File: src/rtl/button_pkg.sv
// button_pkg: shared constants and event-record helpers for the button event scheduler.
// BTN_AUTOREPEAT_EN adds a repeat flag above the id in each event record.
package button_pkg;
  localparam int CLK_HZ = 31_500_000;
  localparam int SAMPLE_HZ = 200;
  localparam int TICK_DIV_DEF = CLK_HZ / SAMPLE_HZ;
  localparam int REPEAT_DLY_DEF = 100;
  localparam int REPEAT_RATE_DEF = 20;
  function automatic int id_width(input int n);
    return (n > 1) ? $clog2(n) : 1;
  endfunction
  // Event record is {repeat, id}; without auto-repeat only the id is stored.
  function automatic int evt_width(input int id_w);
`ifdef BTN_AUTOREPEAT_EN
    return id_w + 1;
`else
    return id_w;
`endif
  endfunction
endpackage

File: src/rtl/button_event_fifo.sv
// button_event_fifo: synchronous FIFO for button events; push accepted when full only alongside a pop.
module button_event_fifo import button_pkg::*; #(
  parameter int WIDTH = 2,
  parameter int DEPTH = 4
) (
  input  logic             clk,
  input  logic             rst_n,
  input  logic             push,
  input  logic [WIDTH-1:0] din,
  input  logic             pop,
  output logic [WIDTH-1:0] dout,
  output logic             full,
  output logic             empty
);
  localparam int AW = $clog2(DEPTH);
  logic [WIDTH-1:0] mem [DEPTH];
  logic [AW-1:0] wptr, rptr;
  logic [AW:0] cnt;
  logic wr, rd;
  assign full = cnt == (AW+1)'(DEPTH);
  assign empty = cnt == '0;
  assign wr = push && (!full || pop);
  assign rd = pop && !empty;
  assign dout = empty ? '0 : mem[rptr];
  // Pointers wrap naturally because DEPTH is a power of two.
  always_ff @(posedge clk or negedge rst_n)
    if (!rst_n) begin
      wptr <= '0;
      rptr <= '0;
      cnt <= '0;
    end else begin
      wptr <= wptr + AW'(wr);
      rptr <= rptr + AW'(rd);
      cnt <= cnt + (AW+1)'(wr) - (AW+1)'(rd);
    end
  // Storage needs no reset; the head is masked while empty.
  always_ff @(posedge clk)
    if (wr) mem[wptr] <= din;
endmodule

File: src/rtl/button_event_scheduler.sv
// button_event_scheduler: sample-tick prescaler plus round-robin serialiser of debounced button presses.
// Optional feature macro: BTN_AUTOREPEAT_EN (per-button hold counters generating repeat events).
module button_event_scheduler import button_pkg::*; #(
  parameter int NUM_BTN = 4,
  parameter int TICK_DIV = TICK_DIV_DEF,
  parameter int FIFO_DEPTH = 4,
  parameter int REPEAT_DLY = REPEAT_DLY_DEF,
  parameter int REPEAT_RATE = REPEAT_RATE_DEF
) (
  input  logic                            regular_clk,
  input  logic                            reset_n,
  output logic                            slow_tick,
  input  logic [NUM_BTN-1:0]              btn_pulse,
  input  logic [NUM_BTN-1:0]              btn_level,
  output logic                            evt_valid,
  input  logic                            evt_ready,
  output logic [id_width(NUM_BTN)-1:0]    evt_id,
  output logic                            evt_repeat,
  output logic                            overflow,
  input  logic                            ovf_clear
);
  localparam int ID_W = id_width(NUM_BTN);
  localparam int EW = evt_width(ID_W);
  localparam int CW = $clog2(TICK_DIV);
  logic [CW-1:0] pre_cnt;
  logic [NUM_BTN-1:0] pend, rep, rep_fire, rep_set, gnt_mask, drop;
  logic [ID_W-1:0] rr, gnt_id, cand;
  logic gnt_vld, grant, pop, full, empty;
  logic [EW-1:0] din, dout;
  assign slow_tick = pre_cnt == CW'(TICK_DIV - 1);
  // Free-running prescaler producing the shared debouncer sample strobe.
  always_ff @(posedge regular_clk or negedge reset_n)
    if (!reset_n) pre_cnt <= '0;
    else pre_cnt <= slow_tick ? '0 : pre_cnt + CW'(1);
  // Round-robin search starting just after the last granted button; the lowest offset wins.
  always_comb begin
    gnt_vld = 1'b0;
    gnt_id = '0;
    cand = '0;
    for (int k = NUM_BTN; k >= 1; k--) begin
      cand = ID_W'((int'(rr) + k) % NUM_BTN);
      if (pend[cand]) begin
        gnt_vld = 1'b1;
        gnt_id = cand;
      end
    end
  end
  assign pop = evt_valid && evt_ready;
  assign grant = gnt_vld && (!full || pop);
  assign gnt_mask = grant ? (NUM_BTN'(1) << gnt_id) : '0;
  // A real press on top of a queued repeat replaces it instead of counting as lost.
  assign drop = btn_pulse & pend & ~rep & ~gnt_mask;
  assign rep_set = rep_fire & ~pend & ~btn_pulse;
  // Pending flags, arbitration pointer and sticky overflow (set beats clear).
  always_ff @(posedge regular_clk or negedge reset_n)
    if (!reset_n) begin
      pend <= '0;
      rr <= '0;
      overflow <= 1'b0;
    end else begin
      pend <= btn_pulse | rep_set | (pend & ~gnt_mask);
      rr <= grant ? gnt_id : rr;
      overflow <= (|drop) ? 1'b1 : ovf_clear ? 1'b0 : overflow;
    end
`ifdef BTN_AUTOREPEAT_EN
  localparam int HW = $clog2(REPEAT_DLY + 1);
  logic [HW-1:0] hold [NUM_BTN];
  always_comb begin
    rep_fire = '0;
    for (int i = 0; i < NUM_BTN; i++)
      rep_fire[i] = btn_level[i] && slow_tick && hold[i] == HW'(REPEAT_DLY - 1);
  end
  // Hold counters reload to DLY-RATE after each fire so later repeats come every RATE ticks.
  always_ff @(posedge regular_clk or negedge reset_n)
    if (!reset_n) begin
      for (int i = 0; i < NUM_BTN; i++) hold[i] <= '0;
    end else begin
      for (int i = 0; i < NUM_BTN; i++)
        hold[i] <= !btn_level[i] ? '0 : !slow_tick ? hold[i] :
                   rep_fire[i] ? HW'(REPEAT_DLY - REPEAT_RATE) : hold[i] + HW'(1);
    end
  // Repeat flag travels with the pending bit; a real press always clears it.
  always_ff @(posedge regular_clk or negedge reset_n)
    if (!reset_n) rep <= '0;
    else rep <= (rep | rep_set) & ~btn_pulse;
  assign din = {rep[gnt_id], gnt_id};
  assign evt_repeat = dout[EW-1];
`else
  logic unused_cfg;
  assign unused_cfg = ^{btn_level, REPEAT_DLY[0], REPEAT_RATE[0]};
  assign rep = '0;
  assign rep_fire = '0;
  assign din = gnt_id;
  assign evt_repeat = 1'b0;
`endif
  assign evt_id = dout[ID_W-1:0];
  assign evt_valid = !empty;
  button_event_fifo #(.WIDTH(EW), .DEPTH(FIFO_DEPTH)) u_fifo (
    .clk(regular_clk),
    .rst_n(reset_n),
    .push(grant),
    .din(din),
    .pop(pop),
    .dout(dout),
    .full(full),
    .empty(empty)
  );
endmodule

File: config.mk
export PLATFORM = ihp-sg13g2
export DESIGN_NAME = button_event_scheduler
export DESIGN_NICKNAME = d
export VERILOG_FILES = /design/src/rtl/button_pkg.sv /design/src/rtl/button_event_fifo.sv /design/src/rtl/button_event_scheduler.sv
export SDC_FILE = /design/constraint.sdc
export NUM_CORES = 1
export LEC_CHECK = 0
export ABC_CLOCK_PERIOD_IN_PS = 4100
export BUFFER_PORTS_ARGS = -buffer_cell sg13g2_buf_4
export CAP_MARGIN = 10
export CORE_MARGIN = 24
export CORE_UTILIZATION = 60
export CTS_BUF_LIST = sg13g2_buf_2
export DETAILED_ROUTE_END_ITERATION = 6
export GPL_TIMING_DRIVEN = 1
export PLACE_DENSITY = 0.82
export SETUP_SLACK_MARGIN = 0.3
export SLEW_MARGIN = 25
export SYNTH_ARGS = -nofsm -noshare
export SYNTH_HDL_FRONTEND = slang
export SYNTH_SLANG_ARGS = --single-unit
File: constraint.sdc
create_clock -name regular_clk -period 4.1 [get_ports regular_clk]
set_clock_uncertainty 0.15 [all_clocks]
set_input_delay 0.82 -clock regular_clk [delete_from_list [all_inputs] [get_ports regular_clk]]
set_output_delay 0.82 -clock regular_clk [all_outputs]
set_load 0.05 [all_outputs]
### After elaboration in Yosys (flattened, before gate mapping)

Memories as Yosys holds them, arrays and structs flattened.
Cells that the tools add are included.

| operators by class | value |
|---|---|
| add/subtract/negate cells | 9 |
| magnitude comparators | 4 |
| eq/ne operators | 2 |
| shifts and indexed selects | 1 |
| multiplexer cells | 23 |
| bitwise operators | 5 |
| reduce and logical (&&, ||, !) cells | 10 |

Operators by type and width:

| cell | number |
|---|---|
| $add 18x1->18 const B | 1 |
| $eq 18x18->1 const B | 1 |
| $mux 18 | 1 |
| $and 4x4->4 | 3 |
| $lt 2x3->1 const B | 4 |
| $mux 1 | 12 |
| $mux 2 | 5 |
| $bmux 1 s2 | 4 |
| $add 2x1->2 | 2 |
| $add 2x1->2 const B | 2 |
| $add 2x2->2 const B | 2 |
| $logic_and 1x1->1 | 4 |
| $mux 4 | 1 |
| $not 4->4 | 1 |
| $or 4x4->4 | 1 |
| $reduce_or 4->1 | 1 |
| $shl 1x2->4 const A | 1 |
| $add 3x1->3 | 1 |
| $eq 3x3->1 const B | 1 |
| $logic_not 3->1 | 1 |
| $sub 3x1->3 | 1 |
| $logic_not 1->1 | 2 |
| $reduce_bool 2->1 | 1 |
| $logic_or 1x1->1 | 1 |

| word-level totals | value |
|---|---|
| bits in registers | 32 |
| bits in writable memories | 8 |
| word-level logic and storage cells | 62 |
| memories | 1 |

Memories:

| memory | words | width | rd ports | clocked after Yosys merged registers in | wr ports | line | source |
|---|---|---|---|---|---|---|---|
| u_fifo.mem | 4 | 2 | 1 | 0 | 1 | button_event_fifo.sv:16 | `logic [WIDTH-1:0] mem [DEPTH];` |

### Longest topological paths before layout

Gate-level depths: netlist of the first run.

| depth | value |
|---|---|
| depth after elaboration | 13 |
| gate-level depth with buffers | 7 |
| gate-level depth less buffers | 5 |

### Hierarchy

Synthesis of the first run repeated with hierarchy kept, for this count alone.

| unflattened totals | value |
|---|---|
| cells, all modules | 204 |
| area, all modules | 3,712.1 um^2 |

Modules (own cells, without submodules):

| module | instances | cells each | area an instance (um^2) | sequential area each (um^2) |
|---|---|---|---|---|
| button_event_scheduler | 1 | 133 | 2,277.0 | 1,224.7 |
| button_event_fifo | 1 | 71 | 1,435.1 | 734.8 |

### Least setup slack after synthesis of the first run

Ideal clock, no wire load.

| timing | value |
|---|---|
| path type | reg2out |
| start point | reg u_fifo.cnt[0] |
| end point | out evt_id[0] |
| data arrival time | 0.952 ns |
| data required time | 3.130 ns |
| path slack | 2.178 ns |
| cell stages (with the launch flop) | 4 |
| buffers on the path | 0 |
| cells stage by stage | dfrbpq_1 nor2_1 nand2_1 and2_1 |

| between the ends | value |
|---|---|
| word-level cells in the longest chain between the ends | 2 |

Ends and longest elaborated chain:

| item | line | source |
|---|---|---|
| start: declaration | button_event_fifo.sv:18 | `logic [AW:0] cnt;` |
| start signal: assignment | button_event_fifo.sv:34 | `cnt <= cnt + (AW+1)'(wr) - (AW+1)'(rd);` |
| $logic_not 3->1 | button_event_fifo.sv:21 | `assign empty = cnt == '0;` |
| $mux 2 | button_event_fifo.sv:24 | `assign dout = empty ? '0 : mem[rptr];` |
| end: declaration | button_event_scheduler.sv:17 | `output logic [id_width(NUM_BTN)-1:0] evt_id,` |

No other way between the ends.

### Final worst setup path of the first run

| timing | value |
|---|---|
| start point | reg pre_cnt[6] |
| end point | out slow_tick |

| between the ends | value |
|---|---|
| word-level cells in the longest chain between the ends | 1 |

Ends and longest elaborated chain:

| item | line | source |
|---|---|---|
| start: declaration | button_event_scheduler.sv:25 | `logic [CW-1:0] pre_cnt;` |
| start signal: assignment | button_event_scheduler.sv:34 | `else pre_cnt <= slow_tick ? '0 : pre_cnt + CW'(1);` |
| $eq 18x18->1 | button_event_scheduler.sv:30 | `assign slow_tick = pre_cnt == CW'(TICK_DIV - 1);` |
| end: declaration | button_event_scheduler.sv:12 | `output logic slow_tick,` |

No other way between the ends.

==> results of run 1 <==
-- sequential cells by signal, summed over array words and instances, names as in the netlist --
| name | cells |
|---|---|
| u_fifo.cnt | 3 |
| u_fifo.rptr | 2 |
| pre_cnt | 18 |
| pend | 4 |
| u_fifo.wptr | 2 |
| u_fifo.mem | 8 |
| overflow | 1 |
| rr | 2 |
-- synth_stat cells (all sizes together) (2+ instances only) --
library cell	n
nor2b	5
nor4	4
xnor2	12
nor2	14
and2	9
a22oi	6
nand3	12
and3	2
xor2	10
nand2b	4
inv	7
a21oi	2
and4	2
nand4	7
mux4	2
buf	5
nor3	2
a21o	6
nand2	22
or2	2
o21ai	5
dfrbpq	40
or4	2
mux2	10
-- how the worst min path moves through the flow --
stage                                start          endpoint  cells after the start
final                     u_fifo.mem[3][1]  u_fifo.mem[3][1]                      2
after global routing      u_fifo.mem[3][1]  u_fifo.mem[3][1]                      2
after CTS                 u_fifo.mem[3][1]  u_fifo.mem[3][1]                      2
after detailed placement  u_fifo.mem[3][1]  u_fifo.mem[3][1]                      2
after global placement    u_fifo.mem[3][1]  u_fifo.mem[3][1]                      2
after floorplan           u_fifo.mem[3][1]  u_fifo.mem[3][1]                      2
-- cell families after synthesis --
family / synth area share, %
other: 0.395
AO/OA/AOI/OAI: 6.12
multiplexers: 7.02
XOR/XNOR: 8.70
flip-flops: 53.4
AND/OR/NAND/NOR: 22.1
buffers and inverters: 2.27
-- final cells by class --
class / instances / area share [%]
flip-flops and latches: 40 / 49.1
multi-input cells: 143 / 40.5
repair buffers: 20 / 5.82
clock buffers: 9 / 2.05
tie cells: 9 / 1.64
inverters: 7 / 0.955
-- per-stage QoR --
stage / cell area [µm²] / setup slack [ps]
floorplan: 3720 / 2180
global placement: 3910 / 2030
detailed placement: 3910 / 2010
CTS: 3990 / 1720
global route: 3990 / 1570
finish: 3990 / 1740
-- power by group --
group	internal, µW	switching [µW]
logic	212	225
clock network	43.1	77.9
registers	672	63.2
total	928	366
-- worst reg2reg max path, stage delays in order, from the launching register on --
cell and delay, ps:
dfrbpq_1 190, buf_1 150, nor2b_1 190, a22oi_1 200, a22oi_1 250, a221oi_1 130, or3_1 170
-- metal layers --
metal	part of all wire (%)	wire length, µm	GRT usage, %
Metal5	0.34	18	0
Metal3	41	2150	7.10
Metal2	56	2940	13.3
Metal4	2.9	152	0
==> run_results.csv, run 1 <==
group,metric,value,unit
worst_setup_path,crit_arrival,1390,ps
floorplanning,die_area,15900,µm²
clock_network,cts-resized-gates,0,
final_layout,nNetsFinal,242,
synthesis,synth_area_leaders,"dfrbpq_1 (53%), mux2_1 (4.9%), xnor2_1 (4.7%)",
sta,rsz0062_at_grt,"no",
final_layout,final_common_cell,"dfrbpq_1",
sta,worstMarginPinSlew,376,ps
worst_setup_path,cp-endpoint,"slow_tick",
worst_setup_path,r2r-end,"overflow",
placement,io_buffers,12,
synthesis,synthCells,197,
detailed_routing,route.detailed.drc,0,
synthesis,yosys.area.top_type,"dfrbpq_1",
worst_setup_path,r2r_setup_slack,2550,ps
clock_network,clk_path_buf_depth,2,
synthesis,yosys_register_bits,40,
worst_setup_path,reg2reg_from,"pend[1]",
worst_setup_path,crit_buf_inv,1,
final_layout,final_cell_mix,"dfrbpq_1 (40), nand2_1 (22), nor2_1 (13)",
power,power,1290,µW
detailed_routing,vias_per_cell,6.53,
final_layout,num-fill-cells,272,
worst_setup_path,path_delay_family,"simple AND/OR/NAND/NOR gates",
global_routing,grt_usage,4.91,%
final_layout,regArea,1960,µm²
sta,holdWs,147,ps
floorplanning,row_count,20,
clock_network,cts_setup_buffers,0,
detailed_routing,ant_nets,0,
sta,maxClockFrequency,424,MHz
floorplanning,initial_core_util,62.5,%
detailed_routing,vias,1489,
final_layout,multi_input_area,1610,µm²
worst_setup_path,path_class,"flip-flop to output port",
sta,hold_viol_final,0,
final_layout,postLayoutCoreUtil,67.9,%
placement,dp_cells,219,
worst_setup_path,path_depth,4,
clock_network,clkSlewWorstSetupHoldPaths,60,ps
final_layout,instances_no_fill,228,
worst_setup_path,start_kind,"flip-flop",
detailed_routing,dr.pass1.iters,4,
clock_network,root_buffer,"buf_2",
sta,tns,0,ps
detailed_routing,drt-total-wl,5260,µm
clock_network,cts_made_buffers,9,
worst_setup_path,worstPathRequired,3130,ps
detailed_routing,drtIter0Drc,76,
clock_network,cts_max_level,3,
hold_path,hold_class,"flip-flop to flip-flop",
placement,dpl.hpwl,4010,µm
sta,drv_fanout,0,
worst_setup_path,rr_worst_depth,6,
placement,place_congestion,0.479,
floorplanning,nWellTaps,0,
clock_network,cts_tree,"done",
sta,layout_min_cycle_time,2360,ps
final_layout,diodes,0,
floorplanning,io_pins,18,
detailed_routing,wl_per_cell,23.1,µm
worst_setup_path,crit_chain,"nor4_1, nand4_1, nor4_1, buf_4",
power,ir_drop,0.00193,V
worst_setup_path,endpoint_kind,"output port",
sta,finalCritPeriodShare,57.6,%
synthesis,avgSynthCellArea,18.6,µm²
worst_setup_path,crit_path_start,"pre_cnt[6]",
flow_run,drv_cap,0,
worst_setup_path,crit_fanout,5,
sta,max-slew-margin-rel,85.0,%
global_routing,grt_pass1_wl,8800,µm
synthesis,synth_cell_types,34,
synthesis,yosysSeqAreaShare,53.4,%
outcome,outcome,"finished clean",
synthesis,synth_top_area_share,53.4,%
worst_setup_path,crit_slowest_cell,"nor4_1",
global_routing,grt-ovfl-total,0,
worst_setup_path,cpMostUsedCell,"nor4_1",
global_routing,antenna_found_initial,0,
final_layout,drive_gt1_share,10.5,%
synthesis,ys_warn_count,1,
clock_network,insertion_delay,240,ps
power,power_density,324,nW/µm²
synthesis,netlist_area,3670,µm²
sta,drv_slew,0,
synthesis,synth_top_flop_cell,"dfrbpq_1",
clock_network,cts_sinks,40,
global_routing,grt_max_degree,9,
worst_setup_path,crit_path_max_incr_delay,350,ps
floorplanning,die_w,126,µm
sta,setup_viol,0,
floorplanning,coreArea,5880,µm²
power,p_leak,0.141,µW
clock_network,cts_hold_buf,0,
final_layout,syn_to_final_growth,8.70,%
global_routing,grt_pass1_vias,1509,
floorplanning,dieHeight,126,µm
Note: power is estimated with default switching activity, not from simulation.
==> inputs of run 2 (changes only) <==
- ABC_AREA: default -> 1
- ABC_CLOCK_PERIOD_IN_PS: 4100 -> 2100
- CORE_UTILIZATION: 60 -> 54
- PLACE_DENSITY: 0.82 -> 0.78
- clock period: 4.1 -> 2.1 ns (I/O delays scaled with it)
==> run 2 against run 1 <==
- routed wire length decreased by 3.0%
- via count increased by 2.6%
- worst hold slack got worse by 1.5 ps
- sequential share of layout area decreased by 0.16 points
- first-iteration DRC count down 17%
- clock power grew 89%
- total power increased by 92%
- critical endpoint unchanged
==> run_results.csv, run 2 <==
group,metric,value,unit
global_routing,grt_pass1_vias,1591,
outcome,outcome,"finished clean",
synthesis,yosys_register_bits,40,
worst_setup_path,crit_slowest_cell,"dfrbpq_1",
worst_setup_path,crit_path_max_incr_delay,240,ps
placement,io_buffers,12,
synthesis,synth_cell_types,22,
global_routing,antenna_found_initial,0,
final_layout,postLayoutCoreUtil,61.8,%
synthesis,yosys.area.top_type,"dfrbpq_1",
clock_network,clk_path_buf_depth,2,
power,p_leak,0.173,µW
worst_setup_path,r2r-end,"pre_cnt[17]",
detailed_routing,vias_per_cell,5.56,
detailed_routing,wl_per_cell,18.5,µm
worst_setup_path,path_delay_family,"simple AND/OR/NAND/NOR gates",
detailed_routing,vias,1528,
sta,hold_viol_final,0,
hold_path,holdPathEnd,"u_fifo.wptr[0]",
hold_path,hold_class,"flip-flop to flip-flop",
detailed_routing,wl_metal2,2690,µm
power,power_density,620,nW/µm²
final_layout,syn_to_final_growth,10.2,%
synthesis,synth_area_leaders,"dfrbpq_1 (54%), nor2_1 (9.4%), nand2_1 (6.2%)",
placement,dpl.hpwl,3990,µm
final_layout,largest_reg_flops,18,
worst_setup_path,worstPathRequired,1530,ps
detailed_routing,ant_nets,0,
worst_setup_path,endpoint_kind,"output port",
clock_network,clkSlewWorstSetupHoldPaths,50,ps
power,swShare,31.1,%
final_layout,final_common_cell,"nor2_1",
synthesis,yosysSeqAreaShare,53.9,%
detailed_routing,metal3_length,2280,µm
hold_path,holdCritStartpoint,"u_fifo.wptr[0]",
clock_network,cts_tree,"done",
placement,pre_cts_ws,389,ps
global_routing,grt_max_degree,9,
sta,worstMarginPinSlew,281,ps
final_layout,final_cell_mix,"nor2_1 (47), dfrbpq_1 (40), inv_1 (30), nand2_1 (29), a21oi_1 (19)",
final_layout,reg.largest.list,"pre_cnt x18, u_fifo.mem x8, pend x4",
clock_network,cts_sinks,40,
power,power_frac_clock,9.2,%
final_layout,num-fill-cells,345,
worst_setup_path,crit_chain,"nand2_2, nor3_1, nand4_1, inv_2, buf_4",
detailed_routing,drtIter0Drc,63,
floorplanning,dieHeight,130,µm
worst_setup_path,rr_worst_depth,10,
detailed_routing,routed.top_layer,"Metal4",
synthesis,synthCells,240,
synthesis,synth.most_common_cell,"nor2_1",
sta,fin_ws,447,ps
global_routing,grt-ovfl-total,0,
floorplanning,io_pins,18,
floorplanning,coreArea,6480,µm²
worst_setup_path,crit_buf_inv,2,
floorplanning,die_w,130,µm
synthesis,synthTopCellsByCount,"nor2_1 (47), dfrbpq_1 (40), inv_1 (31), nand2_1 (31), a21oi_1 (19)",
sta,maxClockFrequency,605,MHz
power,power,2480,µW
power,p_switching,772,µW
worst_setup_path,crit_fanout,4,
floorplanning,initial_core_util,56.1,%
power,internal_power,1710,µW
hold_path,whs_path_depth,1,
power,ir_drop,0.00481,V
final_layout,multi_input_area,1480,µm²
floorplanning,die_area,16900,µm²
synthesis,synth_top_area_share,53.9,%
final_layout,diodes,0,
floorplanning,row_count,21,
floorplanning,nWellTaps,0,
worst_setup_path,start_kind,"flip-flop",
sta,setup_viol,0,
final_layout,regArea,1960,µm²
sta,drv_slew,0,
detailed_routing,dr.pass1.iters,4,
power,power_frac_comb,34.7,%
synthesis,netlist_area,3630,µm²
clock_network,cts_made_buffers,9,
worst_setup_path,reg2reg_from,"pre_cnt[0]",
synthesis,synth_top_flop_cell,"dfrbpq_1",
detailed_routing,route.detailed.drc,0,
power,seqPwrFrac,56.1,%
clock_network,root_buffer,"buf_2",
sta,max-slew-margin-rel,88.8,%
sta,drv_fanout,0,
worst_setup_path,r2r_setup_slack,450,ps
sta,finalCritPeriodShare,78.7,%
worst_setup_path,path_class,"flip-flop to output port",
synthesis,avgSynthCellArea,15.1,µm²
final_layout,drive_gt1_share,10.9,%
clock_network,insertion_delay,240,ps
flow_run,drv_cap,0,
sta,layout_min_cycle_time,1650,ps
worst_setup_path,crit_arrival,1080,ps
sta,rsz0062_at_grt,"yes",
placement,place_congestion,0.468,
global_routing,grt_pass1_wl,8790,µm
clock_network,cts_max_level,3,
global_routing,grt_usage,4.42,%
sta,tns,0,ps
detailed_routing,drt-total-wl,5100,µm
final_layout,nNetsFinal,289,
detailed_routing,wl_metal4,130,µm
final_layout,regMostFlops,"pre_cnt",
synthesis,ys_warn_count,1,
[run 2: cell types whose count changed after synthesis, sizes merged, moves of 9 or more]
| cell | before | now |
|---|---|---|
| mux2 | 10 | 0 |
| inv | 7 | 31 |
| nand2 | 22 | 32 |
| and2 | 9 | 0 |
| a21oi | 2 | 19 |
| nor2 | 14 | 47 |
| nor3 | 2 | 18 |
[run 2: power groups by stage]
stage	sequential, µW	combinational [µW]	clock [µW]
floorplan	1380	651	0
global placement	1410	825	0
detailed placement	1410	858	0
CTS	1400	863	240
global route	1410	986	266
finish	1390	860	229
[run 2: through the flow]
stage,hold WS [ps],area (µm²),instances
after global routing,152,4000,275
after floorplan,110,3680,247
after global placement,124,3890,264
after detailed placement,128,3890,264
final,145,4000,275
after CTS,145,3970,273
[run 2: worst max path at each step]
stage               slack, ps     endpoint        from  depth (start not counted)
floorplan                 620  pre_cnt[17]  pre_cnt[0]                          9
global placement          440  pre_cnt[17]  pre_cnt[0]                          9
detailed placement        390     overflow       rr[0]                         13
CTS                       380     overflow       rr[0]                         13
global route              260     overflow       rr[0]                         13
finish                    450    slow_tick  pre_cnt[0]                          5
[run 2: final cells by class]
type	instances	share of cell area [%]
Clock buffer	9	2.04
Inverter	31	4.26
Multi-Input combinational cell	165	37.0
Sequential cell	40	48.9
Tie cell	9	1.63
Timing Repair Buffer	21	6.16
[run 2: routing by layer]
metal,track usage (%),up-vias
Metal2,11.4,654
Metal3,6.80,18
Metal4,0,0
Metal5,0,-
Metal1,-,856
[run 2: timing repair]
item / in CTS / in global routing
setup buffers: 0 / 2
setup endpoints to repair: 0 / 6
endpoints found under the hold margin: 0 / 0
resized for setup: 0 / 3
hold buffers: 0 / 0
[run 2: cells by family (layout without fill, tap and decap cells)]
logic type	count (synthesis)	in the layout	share of synthesized area, %
flops	40	40	53.9
compound gates	27	27	6.94
buf+inv	33	61	5.09
other cells	2	9	0.400
simple gates	124	124	28.0
xor+xnor	14	14	5.59
==> inputs of run 3 (changes only) <==
- ABC_CLOCK_PERIOD_IN_PS: 2100 -> 1700
- CORE_UTILIZATION: 54 -> 60
- PLACE_DENSITY: 0.78 -> 0.82
- clock period: 2.1 -> 1.7 ns (I/O delays scaled with it)
==> run 3 against run 2 <==
- setup slack lost 380 ps
- via count up 38%
- total power is 60% higher
- core utilization grew 27 points
- global-route usage grew 1.4 points
- sequential power rose by 27%
- first-iteration DRC count grew to 3.7 times the previous value
- critical path type is now flip-flop to flip-flop
- largest power group is now combinational cells
==> run_results.csv, run 3 (synthesized netlist as in run 2, its figures left out) <==
group,metric,value,unit
outcome,outcome,"finished clean",
sta,drv_slew,0,
placement,pre_cts_ws,79.1,ps
placement,io_buffers,12,
final_layout,num-fill-cells,158,
detailed_routing,ant_nets,0,
clock_network,cts_tree,"done",
power,swShare,35.5,%
global_routing,grtUsagemetal4,0.177,%
global_routing,grt_max_degree,9,
detailed_routing,wl_per_cell,23.6,µm
final_layout,regMostFlops,"pre_cnt",
global_routing,grt_pass1_vias,1816,
detailed_routing,dr.pass1.iters,4,
final_layout,drive_gt1_share,38.5,%
sta,layout_min_cycle_time,1630,ps
power,power_frac_comb,45.6,%
power,p_switching,1410,µW
final_layout,largest_reg_flops,18,
final_layout,reg.largest.list,"pre_cnt x18, u_fifo.mem x8, pend x4",
power,power_frac_clock,10.1,%
global_routing,use_metal3,8.88,%
placement,dp_cells,269,
floorplanning,row_count,19,
flow_run,drv_cap,0,
floorplanning,die_w,126,µm
clock_network,clk_path_buf_depth,2,
worst_setup_path,r2r_setup_slack,70,ps
worst_setup_path,crit_arrival,1650,ps
worst_setup_path,endpoint_kind,"flip-flop",
sta,tns,0,ps
placement,place_congestion,0.488,
sta,holdWs,98.2,ps
global_routing,grt-ovfl-total,0,
clock_network,cts_hold_buf,0,
power,power,3960,µW
sta,finalCritPeriodShare,96.1,%
power,internal_power,2550,µW
final_layout,final_cell_mix,"buf_1 (63), nor2_1 (27), buf_2 (26), inv_1 (21), dfrbpq_1 (21)",
sta,hold_viol_final,0,
detailed_routing,drtIter0Drc,233,
global_routing,grt.busiest_layer,"Metal2",
final_layout,nNetsFinal,356,
global_routing,grt_pass1_wl,10400,µm
placement,dpl.hpwl,3850,µm
detailed_routing,drt-total-wl,8210,µm
detailed_routing,vias,2107,
detailed_routing,route.detailed.drc,0,
sta,drv_fanout,0,
worst_setup_path,path_class,"flip-flop to flip-flop",
floorplanning,io_pins,18,
sta,max-slew-margin-rel,91.0,%
power,ir_drop,0.00844,V
hold_path,hold_class,"primary input to flip-flop",
power,p_leak,0.0841,µW
sta,rsz0062_at_grt,"yes",
clock_network,root_buffer,"buf_2",
worst_setup_path,rr_worst_depth,15,
floorplanning,initial_core_util,65.0,%
final_layout,syn_to_final_growth,36.4,%
global_routing,grtUsagemetal2,15.0,%
worst_setup_path,start_kind,"flip-flop",
worst_setup_path,worstPathRequired,1710,ps
final_layout,instances_no_fill,348,
floorplanning,dieHeight,126,µm
sta,worstMarginPinSlew,225,ps
worst_setup_path,crit_fanout,3,
global_routing,antenna_found_initial,0,
final_layout,diodes,0,
clock_network,cts_max_level,3,
floorplanning,coreArea,5580,µm²
sta,maxClockFrequency,612,MHz
power,power_density,799,nW/µm²
final_layout,final_common_cell,"buf_1",
clock_network,clkSlewWorstSetupHoldPaths,80,ps
floorplanning,die_area,15800,µm²
clock_network,cts_sinks,40,
hold_path,whs_path_depth,2,
power,seqPwrFrac,44.4,%
sta,setup_viol,0,
sta,fin_ws,65.7,ps
floorplanning,nWellTaps,0,
clock_network,insertion_delay,260,ps
detailed_routing,vias_per_cell,6.05,
clock_network,cts_made_buffers,9,
global_routing,grt_usage,5.83,%
run 3: final timing paths:
check	from	to
min in group asynchronous	reset_n	pre_cnt[9]
min reg2reg	pre_cnt[16]	pre_cnt[16]
max reg2reg	pre_cnt[14]	pre_cnt[17]
min	btn_pulse[0]	pend[0]
max	pre_cnt[14]	pre_cnt[17]
max in group asynchronous	reset_n	pend[3]
run 3: worst max-delay path, stage by stage, from the launching register on:
cell and delay, ps:
dfrbpq_2 220, nand2_2 100, nor3_2 100, nand4_1 170
buf_1 110, buf_1 60, buf_1 60, buf_1 60
buf_1 70, buf_1 70, buf_1 70, buf_1 70
buf_1 70, buf_2 80, nand2_2 40, nor2b_2 30
run 3: final cells by class:
type / count / area (µm²) / share of cell area [%]
inverter: 31 / 198 / 3.99
timing repair buffer: 88 / 815 / 16.4
sequential: 40 / 1990 / 40.2
clock buffer: 15 / 136 / 2.75
multi-input combinational: 165 / 1750 / 35.3
tie: 9 / 65.3 / 1.32
run 3: per-layer routing:
layer   vias to the layer above  wire, µm
Metal2                      991      4240
Metal5                        -         0
Metal4                        0       795
Metal3                      118      3170
Metal1                      998         -
run 3: power by group through the flow:
stage / sequential, µW / combinational [µW] / clock (µW)
after detailed placement: 1750 / 1080 / 0
after global placement: 1740 / 1040 / 0
after global routing: 1770 / 1960 / 442
after CTS: 1730 / 1400 / 382
final: 1760 / 1810 / 398
after floorplan: 1710 / 804 / 0
run 3: timing repair:
item | 4_1_cts | 5_1_grt
pin swaps | 18 | 27
endpoints found under the hold margin | 0 | 0
cloned | 0 | 0
gates resized for setup | 47 | 61
setup endpoints to repair | 23 | 30
setup buffers | 46 | 18
run 3: through the flow:
step | cell area (µm²) | util [%]
CTS | 4590 | 82.2
finish | 4960 | 88.7
global route | 4960 | 88.7
floorplan | 3690 | -
detailed placement | 3930 | 70.4
global placement | 3930 | 70.4
